--- src/rtl/sump_cmd_parser.sv ---
// -----------------------------------------------------------------------------
// sump_cmd_parser
//
// Assembles SUMP logic-analyser commands from a stream of UART bytes.
// A byte with bit 7 clear is a complete one-byte (short) command. A byte with
// bit 7 set is the opcode of a long command and is followed by four payload
// bytes, shifted in MSB-first. A finished command is held on the cmd_* outputs
// with cmd_valid high until the consumer takes it with cmd_ready.
//
// Optional feature (macro SUMP_CMD_TIMEOUT_EN):
//   When defined, a partial long command is abandoned if no payload byte
//   arrives within TIMEOUT_CYCLES clocks. timeout_err pulses when that happens.
//   When undefined, there is no counter, timeout_err is tied low, and a
//   partial long command waits for its payload indefinitely.
//
// Parameters:
//   TIMEOUT_CYCLES  inter-byte idle limit in clocks (10 ms at 100 MHz)
//
// Ports:
//   system_clock  in   1   single clock, rising edge
//   reset         in   1   synchronous, active-high
//   rx_data       in   8   byte from UART receiver
//   rx_valid      in   1   one-cycle strobe qualifying rx_data
//   cmd_opcode    out  8   opcode of the held command
//   cmd_data      out  32  long-command payload, zero for short commands
//   cmd_is_long   out  1   opcode bit 7
//   cmd_valid     out  1   command presented (HOLD state)
//   cmd_ready     in   1   consumer accept; transfer = cmd_valid & cmd_ready
//   overflow_err  out  1   one-cycle pulse when a byte is dropped in HOLD
//   timeout_err   out  1   one-cycle pulse when a partial command is aborted
// -----------------------------------------------------------------------------
module sump_cmd_parser #(
  parameter int TIMEOUT_CYCLES = 1_000_000
) (
  input  logic        system_clock,
  input  logic        reset,
  input  logic [7:0]  rx_data,
  input  logic        rx_valid,
  output logic [7:0]  cmd_opcode,
  output logic [31:0] cmd_data,
  output logic        cmd_is_long,
  output logic        cmd_valid,
  input  logic        cmd_ready,
  output logic        overflow_err,
  output logic        timeout_err
);

  typedef enum logic [1:0] {
    IDLE    = 2'd0,
    COLLECT = 2'd1,
    HOLD    = 2'd2
  } state_t;

  state_t      state_q, state_d;
  logic [7:0]  opcode_q, opcode_d;
  logic [31:0] data_q, data_d;
  logic        is_long_q, is_long_d;
  logic [1:0]  cnt_q, cnt_d;
  logic        ovf_q, ovf_d;
  logic        tmo_err_q, tmo_err_d;
  logic        take_opcode;
  logic        tmo_expired;

`ifdef SUMP_CMD_TIMEOUT_EN
  // The counter only has to reach TIMEOUT_CYCLES-1; expiry leaves COLLECT,
  // so it never needs to wrap.
  localparam int TW = (TIMEOUT_CYCLES > 1) ? $clog2(TIMEOUT_CYCLES) : 1;
  localparam logic [TW-1:0] TMO_LAST = TW'(TIMEOUT_CYCLES - 1);

  logic [TW-1:0] tmo_q, tmo_d;

  // Held at zero outside COLLECT so it starts from zero on every entry, and
  // cleared by every byte received while collecting.
  always_comb begin
    tmo_d = tmo_q;
    if (state_q != COLLECT || rx_valid) begin
      tmo_d = '0;
    end else if (!tmo_expired) begin
      tmo_d = tmo_q + 1'b1;
    end
  end

  // A byte on the expiry cycle wins: expiry requires rx_valid low.
  assign tmo_expired = (state_q == COLLECT) && !rx_valid && (tmo_q == TMO_LAST);

  always_ff @(posedge system_clock) begin
    if (reset) begin
      tmo_q <= '0;
    end else begin
      tmo_q <= tmo_d;
    end
  end
`else
  assign tmo_expired = 1'b0;

  // Parameter kept for a uniform interface; it has no effect in this build.
  logic unused_timeout_cfg;
  assign unused_timeout_cfg = (TIMEOUT_CYCLES > 0);
`endif

  // Next-state and datapath logic.
  always_comb begin
    state_d     = state_q;
    opcode_d    = opcode_q;
    data_d      = data_q;
    is_long_d   = is_long_q;
    cnt_d       = cnt_q;
    ovf_d       = 1'b0;
    tmo_err_d   = 1'b0;
    take_opcode = 1'b0;

    case (state_q)
      IDLE: begin
        take_opcode = rx_valid;
      end

      COLLECT: begin
        if (rx_valid) begin
          data_d = {data_q[23:0], rx_data};
          if (cnt_q == 2'd3) begin
            state_d = HOLD;
          end else begin
            cnt_d = cnt_q + 2'd1;
          end
        end else if (tmo_expired) begin
          state_d   = IDLE;
          tmo_err_d = 1'b1;
        end
      end

      HOLD: begin
        if (cmd_ready) begin
          // Transfer this cycle; a coincident byte starts the next command
          // straight away instead of being dropped.
          state_d     = IDLE;
          take_opcode = rx_valid;
        end else if (rx_valid) begin
          ovf_d = 1'b1;
        end
      end

      default: begin
        state_d = IDLE;
      end
    endcase

    // Opcode capture shared by IDLE and the transfer cycle in HOLD.
    if (take_opcode) begin
      opcode_d  = rx_data;
      data_d    = '0;
      cnt_d     = '0;
      is_long_d = rx_data[7];
      state_d   = rx_data[7] ? COLLECT : HOLD;
    end
  end

  always_ff @(posedge system_clock) begin
    if (reset) begin
      state_q   <= IDLE;
      opcode_q  <= '0;
      data_q    <= '0;
      is_long_q <= 1'b0;
      cnt_q     <= '0;
      ovf_q     <= 1'b0;
      tmo_err_q <= 1'b0;
    end else begin
      state_q   <= state_d;
      opcode_q  <= opcode_d;
      data_q    <= data_d;
      is_long_q <= is_long_d;
      cnt_q     <= cnt_d;
      ovf_q     <= ovf_d;
      tmo_err_q <= tmo_err_d;
    end
  end

  assign cmd_valid    = (state_q == HOLD);
  assign cmd_opcode   = opcode_q;
  assign cmd_data     = data_q;
  assign cmd_is_long  = is_long_q;
  assign overflow_err = ovf_q;
  assign timeout_err  = tmo_err_q;

endmodule

--- config.mk ---
export PLATFORM = asap7
export DESIGN_NAME = sump_cmd_parser
export DESIGN_NICKNAME = d
export VERILOG_FILES = /design/src/rtl/sump_cmd_parser.sv
export SDC_FILE = /design/constraint.sdc
export NUM_CORES = 1
export LEC_CHECK = 0
export BUFFER_PORTS_ARGS = -buffer_cell BUFx2_ASAP7_75t_R
export CORE_UTILIZATION = 60
export CORNER = WC
export CTS_BUF_LIST = BUFx4_ASAP7_75t_R BUFx8_ASAP7_75t_R
export DETAILED_ROUTE_END_ITERATION = 12
export MAX_ROUTING_LAYER = M5
export PLACE_DENSITY = 0.88
export SLEW_MARGIN = 30
export SYNTH_ARGS = -nofsm -noshare
export SYNTH_HDL_FRONTEND = slang
export SYNTH_SLANG_ARGS = --single-unit
--- constraint.sdc ---
# times in ps, capacitances in fF
create_clock -name system_clock -period 640 [get_ports system_clock]
set_clock_uncertainty 15 [all_clocks]
set_input_delay 32 -clock system_clock [delete_from_list [all_inputs] [get_ports system_clock]]
set_output_delay 32 -clock system_clock [all_outputs]
set_load 2 [all_outputs]
==> out/metrics.yaml, run 1 <==
synth_compound_area_share_pct: 18.9
drcViolationCount: 0
io_buffers: 54
tritoncts: "done"
yosys_warnings: 1
leakagePower_uw: 0.436
fp.coreArea_um2: 47.4
via_count: 1846
final_layout_size_suffix_gt1_share_pct: 50.6
cpPeakStageDelay_ps: 125
yosysTopAreaCell: "DFFHQNx1"
worst-setup-path-type: "flop to flop"
hold_class: "input pin to flop"
die_w_um: 9.05
worst_ep_arrival_time_ps: 508
reg2reg_setup_slack_ps: 179
cap_viol_max_count: 0
pre_cts_slack_ps: 183
cts_buffer_depth: 2
fillers: 251
holdWs_ps: 8.71
drt-initial-drc-count: 60
place_hpwl_um: 343
cp_slowest_cell: "DFFHQNx1"
track_usage_pct: 9.77
wl_per_cell_um: 1.47
rows: 25
critPathBufInv: 0
syn_area_per_cell_um2: 0.120
async_flop_share_pct: 0
synthCells: 249
clk_latency_ps: 82
grt_pass1_wl_um: 735
yosys.area_share.simple_pct: 15.0
ys_seq_area_share_pct: 44.0
run_status: "complete, no violations"
worst_setup_path_end_kind: "flop"
synthTopCellsByArea: "DFFHQNx1, OA211x2, BUFx2"
htree_levels: 2
r2r-start: "state_q[1]"
viasPerCell: 5.79
wirelength_um: 468
relSlewSlack_pct: 37.7
min_period_ps: 461
synth_area_um2: 29.8
tightestPinTransition_ps: 199
cts_resized: 0
drt_pre_antenna_iters: 4
fin_ws_ps: 179
synth_xor_area_share_pct: 0
fin_tns_setup_ps: 0
clockRootBuffer: "BUFx4"
rsz0062_at_grt: "false"
finalCritPeriodShare_pct: 72.0
synth_top_flop_cell: "DFFHQNx1"
cp_max_fo: 34
grt_pass1_vias: 1684
finalHoldViolCount: 0
synth_comb_area_leader: "buffers and inverters"
die_h_um: 9.05
setup_viol: 0
drv_slew: 0
required_ps: 687
initial_utilization_pct: 62.9
layout.cells.non_filler: 319
die_area_um2: 81.9
overflow: 0
vdd_drop_max_uv: 860
startpoint: "state_q[1]"
synthAdderAreaFrac_pct: 0
cp.depth: 3
max_clock_freq_ghz: 2.17
grt_max_degree: 35
cp_top_family: "compound AO/OA/AOI/OAI gates"
syn-num-nets: 261
rr_worst_depth: 3
antenna_left: 0
worstReg2RegEnd: "cnt_q[0]"
area_growth_pct: 9.63
powerDensity_mw_per_mm2: 3780
gp_congestion: 0.553
cts_buffers: 5
clkSlewWorstSetupHoldPaths_ps: 36
setup.worst_path.start_class: "flop"
synth-seq-cells: 45
crit_end: "cnt_q[0]"
final_core_util_pct: 69.0
nets: 281
synth_top_area_share_pct: 44.0
clock-sinks: 45
antenna_cells: 0
io_pins: 56
placed_cells: 298
worstPathCellList: "OAI21x1, AND2x2, OA211x2"
synth_cell_types: 20
## cell type report
class                   instances  area [um2]  area share [%]
repair buffers                 69        5.04            15.4
clock buffers                   7       0.787            2.41
tie cells                       1      0.0437           0.134
inverters                      48        2.13            6.51
multi-input cells              99        10.1            30.9
well taps                      50        1.46            4.46
flip-flops and latches         45        13.1            40.1
## timing repair
item                      in CTS  in global routing
hold buffers                  13                  1
hold endpoints to repair      10                  1
setup buffers                  0                  0
## logic make-up (layout without fill, tap and decap cells)
kind of cell           after synthesis  count (layout)
other                                1               1
buffers and inverters              104             124
DFF                                 45              45
and+or+nand+nor                     51              51
AOI/OAI and AO/OA                   48              48
## state kept, by name (all words and copies together) (netlist names)
signal / count
cnt_q: 2
cmd_data: 32
cmd_opcode: 7
state_q: 2
cmd_is_long: 1
overflow_err: 1
## power breakdown
group / total, uW / internal [uW] / leakage (uW) / switching, uW
Sequential: 70.3 / 68.6 / 0.117 / 1.66
Clock: 36.6 / 17.3 / 0.0132 / 19.3
Combinational: 16.6 / 7.96 / 0.306 / 8.33
## metal layers
layer	wire (um)	track usage (%)
M7	0	-
M6	0	-
M5	23	3.95
M4	57	4.40
M3	206	12.9
M2	181	16.1
## worst min-delay path by stage
stage          startpoint  depth (start not counted)             to
6_report       rx_data[4]                          3  cmd_opcode[4]
5_1_grt        rx_data[4]                          3  cmd_opcode[4]
4_1_cts         cmd_ready                          4   overflow_err
3_5_place_dp        reset                          2     state_q[1]
3_3_place_gp        reset                          2     state_q[1]
2_1_floorplan       reset                          1     state_q[1]
## synthesized netlist by cell type, types with 2 or more instances
master / number
INVx1: 47
BUFx3: 8
BUFx6f: 3
AND3x1: 3
DFFHQNx1: 45
AND2x2: 5
OA21x2: 2
BUFx2: 45
OR2x2: 10
OA211x2: 41
NAND2x1: 31
## cells in the final DEF, fill, tap and decap left out, drive strengths merged, types with 2 or more instances in the layout
cell | synthesis | final
NAND2 | 31 | 31
OR3 | 2 | 2
AND2 | 5 | 5
OR2 | 10 | 10
BUF | 56 | 76
INV | 48 | 48
OA21 | 2 | 2
DFFHQN | 45 | 45
AND3 | 3 | 3
OA211 | 41 | 41
## stage by stage
| stage | total power, uW | instance area, um2 |
|---|---|---|
| floorplan | 87.0 | 29.8 |
| global placement | 88.2 | 30.9 |
| detailed placement | 88.5 | 30.9 |
| CTS | 124 | 32.6 |
| global route | 127 | 32.7 |
| finish | 124 | 32.7 |
## worst register-to-register path, stage delays in order, from the launching register on
cell,delay (ps)
DFFHQNx1,125
OAI21x1,117
AND2x2,121
OA211x2,63
No activity file was read; power rests on OpenSTA's default activity.
==> run 2, diff against run 1 <==
CORE_UTILIZATION = 56   (was 60)
PLACE_DENSITY = 0.83   (was 0.88)
clock period = 444 ps   (was 640 ps; I/O delays follow)
==> run 2 against run 1 <==
Net effect:
- maximum frequency is 18% higher
- register-to-register slack worse by 120 ps
- first-iteration DRC count is 22% higher
- clock power is 33% higher
- core utilization is 3.5 points lower
- worst hold slack better by 2.2 ps
- sequential cell count stayed put
- largest cell class unchanged
- global-route usage is 0.56 points lower
- clock-buffer cell count is 2 lower
- routed wire length is 0.43% higher
==> out/metrics.yaml, run 2 (synthesized netlist as in run 1, its figures left out) <==
seq_area_um2: 13.1
fp.coreArea_um2: 50.8
reg2reg_setup_slack_ps: 54
clk_latency_ps: 82
cp_max_fo: 25
drt-initial-drc-count: 73
clock-sinks: 45
io_buffers: 54
final_cell_mix: "BUFx2, INVx1, DFFHQNx1, OA211x2, NAND2x1"
cap_viol_max_count: 0
drv_slew: 0
antenna_cells: 0
setup.worst_path.start_class: "flop"
setup_viol: 0
worst_setup_path_end_kind: "flop"
final_core_util_pct: 65.5
relSlewSlack_pct: 54.5
grt_max_degree: 43
postCtsSetupBuffers: 0
final_common_cell: "BUFx2"
multi_input_area_um2: 10.1
cts_buffer_depth: 2
wirelength_um: 470
wl_m3_um: 218
area_growth_pct: 11.6
vdd_drop_max_uv: 1610
clockRootBuffer: "BUFx4"
io_pins: 56
route.m4.wl_um: 44
antenna_left: 0
drcViolationCount: 0
cts_buffers: 5
placed_cells: 301
worst_ep_arrival_time_ps: 453
fin_tns_setup_ps: 0
clkSlewWorstSetupHoldPaths_ps: 40
hold_class: "input pin to flop"
drt_pre_antenna_iters: 3
grt_pass1_wl_um: 789
largest_reg_flops: 32
initial_utilization_pct: 58.7
finalCritPeriodShare_pct: 87.8
place_hpwl_um: 315
finalHoldViolCount: 0
gp_congestion: 0.567
wl_m2_um: 190
layout.cells.non_filler: 330
rows: 26
final_layout_size_suffix_gt1_share_pct: 52.2
leakagePower_uw: 0.445
viasPerCell: 5.65
htree_levels: 2
die_h_um: 9.30
run_status: "complete, no violations"
worst-setup-path-type: "flop to flop"
die_w_um: 9.30
nets: 289
max_clock_freq_ghz: 2.57
die_area_um2: 86.4
overflow: 0
track_usage_pct: 9.21
powerDensity_mw_per_mm2: 5240
power_uw: 174
tritoncts: "done"
tightestPinTransition_ps: 146
wl_per_cell_um: 1.42
via_count: 1865
required_ps: 507
min_period_ps: 390
rsz0062_at_grt: "false"
fillers: 265
grt_pass1_vias: 1792
run 2: cell types whose count changed in the layout (fill, tap and decap cells not counted):
cell / before / now
BUFx4: 6 / 5
BUFx5: 0 / 1
INVx3: 1 / 3
INVx2: 0 / 1
BUFx8: 1 / 0
BUFx2: 68 / 76
BUFx3: 1 / 0
run 2: path summary, 6_finish.rpt:
path | start | to | cells after the start
worst min register to register | cnt_q[1] | cnt_q[1] | 2
worst min-delay path | reset | state_q[1] | 5
worst max register to register | state_q[1] | cmd_data[7] | 4
worst max-delay path | state_q[1] | cmd_data[7] | 4
run 2: area by class of cell:
cell class	instances	share of cell area [%]
Tie cell	1	0.131
Tap cell	52	4.56
Timing Repair Buffer	77	17.0
Sequential cell	45	39.4
Multi-Input combinational cell	99	30.4
Inverter	48	6.40
Clock inverter	3	0.613
Clock buffer	5	1.53
run 2: power breakdown:
part | internal [uW] | switching (uW) | total (uW)
sequential | 98.7 | 2.35 | 101
clock | 18.0 | 30.5 | 48.5
combinational | 12.1 | 12.3 | 24.7
total | 129 | 45.2 | 174
run 2: metal layers:
metal	vias to the layer above	global-route usage, %	part of all wire (%)
M1	794	-	-
M2	940	15.4	40
M3	102	13.3	46
M4	29	3.66	9.4
M5	0	2.35	3.4
M6	0	-	0
M7	-	-	0
run 2: through the flow:
stage | setup WS [ps] | area (um2) | hold WS, ps
after floorplan | 75.6 | 29.8 | 3.73
after global placement | 67.5 | 31.0 | 32.1
after detailed placement | 62.3 | 31.0 | 32.0
after CTS | 56.3 | 33.3 | 8.25
after global routing | 46.0 | 33.3 | 9.73
final | 54.4 | 33.3 | 10.9
run 2: timing repair:
item | CTS | global route
hold buffers | 21 | 0
gates resized for setup | 0 | 0
hold endpoints to repair | 10 | 0
run 2: critical path: stages, from the launching register on:
cell,delay [ps]
DFFHQNx1,128
INVx3,24
OR3x2,105
OR2x2,57
OA211x2,53
==> run 3, diff against run 2 <==
CTS_BUF_LIST = BUFx8_ASAP7_75t_R   (was BUFx4_ASAP7_75t_R BUFx8_ASAP7_75t_R)
==> run 3 against run 2 <==
Net effect:
- critical path depth stayed put
- worst setup slack better by 3.0 ps
- clock power is 31% higher
- total power is 8.3% higher
- via count is 0.91% lower
==> out/metrics.yaml, run 3 (synthesized netlist as in run 1, its figures left out) <==
cp_slowest_cell: "DFFHQNx1"
fin_ws_ps: 57.4
rr_worst_depth: 4
place_hpwl_um: 315
grt_pass1_wl_um: 764
max_clock_freq_ghz: 2.59
powerDensity_mw_per_mm2: 5720
layout.cells.non_filler: 321
grt.busiest_layer: "M2"
worst-setup-path-type: "flop to flop"
placed_area_um2: 31.0
power.share.switching_pct: 24.2
reg2reg_setup_slack_ps: 57
die_h_um: 9.30
relSlewSlack_pct: 54.5
rsz0062_at_grt: "false"
worst_ep_arrival_time_ps: 434
drv_slew: 0
clock-sinks: 45
antenna_cells: 0
placed_cells: 301
hold_depth: 3
clk_latency_ps: 68
worstPathCellList: "INVx3, OR3x2, OR2x2, OA211x2"
run_status: "complete, no violations"
track_usage_pct: 8.86
io_pins: 56
clkPwrFrac_pct: 33.6
worst_setup_path_end_kind: "flop"
cp_max_fo: 25
final_common_cell: "BUFx2"
final_cell_mix: "BUFx2, INVx1, DFFHQNx1, OA211x2, NAND2x1"
wirelength_um: 454
final_layout_size_suffix_gt1_share_pct: 50.6
setup.worst_path.start_class: "flop"
min_period_ps: 387
nets: 280
largest_reg_flops: 32
pre_cts_slack_ps: 62.3
pwr-share-seq_pct: 53.9
vdd_drop_max_uv: 2060
grt_use_m3_pct: 12.2
antenna_left: 0
area_growth_pct: 10.7
die_w_um: 9.30
io_buffers: 54
fin_tns_setup_ps: 0
grt_max_degree: 43
tritoncts: "done"
p_sw_uw: 45.7
grt_util_m2_pct: 15.2
htree_levels: 2
hold_class: "input pin to flop"
required_ps: 491
cpPeakStageDelay_ps: 123
clockRootBuffer: "BUFx8"
tightestPinTransition_ps: 146
leakagePower_uw: 0.443
postCtsSetupBuffers: 0
design_area_um2: 33.0
p_int_uw: 143
viasPerCell: 5.76
cts_resized: 0
overflow: 0
initial_utilization_pct: 58.7
grt_pass1_vias: 1745
grt.m4_usage_pct: 3.14
wl_per_cell_um: 1.41
final_core_util_pct: 65.0
gp_congestion: 0.567
finalCritPeriodShare_pct: 87.1
die_area_um2: 86.4
drt_pre_antenna_iters: 4
drcViolationCount: 0
crit_end: "cmd_data[7]"
clkSlewWorstSetupHoldPaths_ps: 25
cts_buffer_depth: 2
finalHoldViolCount: 0
fp.coreArea_um2: 50.8
cts_buffers: 5
worstReg2RegEnd: "cmd_data[7]"
holdBufCountCts: 12
r2r-start: "state_q[1]"
setup_viol: 0
share_comb_of_total_power_pct: 12.5
cap_viol_max_count: 0
via_count: 1848
rows: 26
drt-initial-drc-count: 69
startpoint: "state_q[1]"
run 3: changes by cell type in the layout (fill, tap and decap cells not counted), sizes merged:
cell  previous run  this run
BUF             82        73
run 3: metal layers:
metal | up-vias | part of all wire, % | routed length [um]
M3 | 106 | 44 | 202
M6 | 0 | 0 | 0
M7 | - | 0 | 0
M5 | 0 | 4.8 | 22
M4 | 27 | 9.5 | 43
M2 | 939 | 41 | 184
M1 | 776 | - | -
run 3: layout make-up:
cell class / count / area, um2
clock buffers: 5 / 0.875
clock inverters: 3 / 0.204
fillers: 269 / 17.8
inverters: 48 / 2.13
multi-input cells: 99 / 10.1
flip-flops and latches: 45 / 13.1
well taps: 52 / 1.52
tie cells: 1 / 0.0437
repair buffers: 68 / 5.00
run 3: worst min path at each step:
stage               start    endpoint  slack [ps]
2_1_floorplan       reset  state_q[1]           4
5_1_grt        rx_data[7]  state_q[0]           4
6_report       rx_data[7]  state_q[0]           3
4_1_cts        rx_data[7]  state_q[0]           4
3_5_place_dp        reset  state_q[1]          32
3_3_place_gp        reset  state_q[1]          32
run 3: worst max-delay path: cells and delay by family (launching register included):
family | cells | cell delay (ps)
AO/OA/AOI/OAI | 1 | 53
buffers and inverters | 1 | 24
flip-flops | 1 | 123
AND/OR/NAND/NOR | 2 | 162
run 3: stage by stage:
step / hold WS [ps] / power, uW
finish: 3.01 / 189
global route: 3.95 / 194
CTS: 3.80 / 190
detailed placement: 32.0 / 127
global placement: 32.1 / 127
floorplan: 3.73 / 125
run 3: power by group through the flow:
stage                     Sequential (uW)  Combinational [uW]  Clock [uW]
after global routing                  102                25.0        66.7
after detailed placement              105                22.3           0
after global placement                105                22.0           0
after floorplan                       105                20.6           0
final                                 102                23.6        63.4
after CTS                             102                23.7        64.0
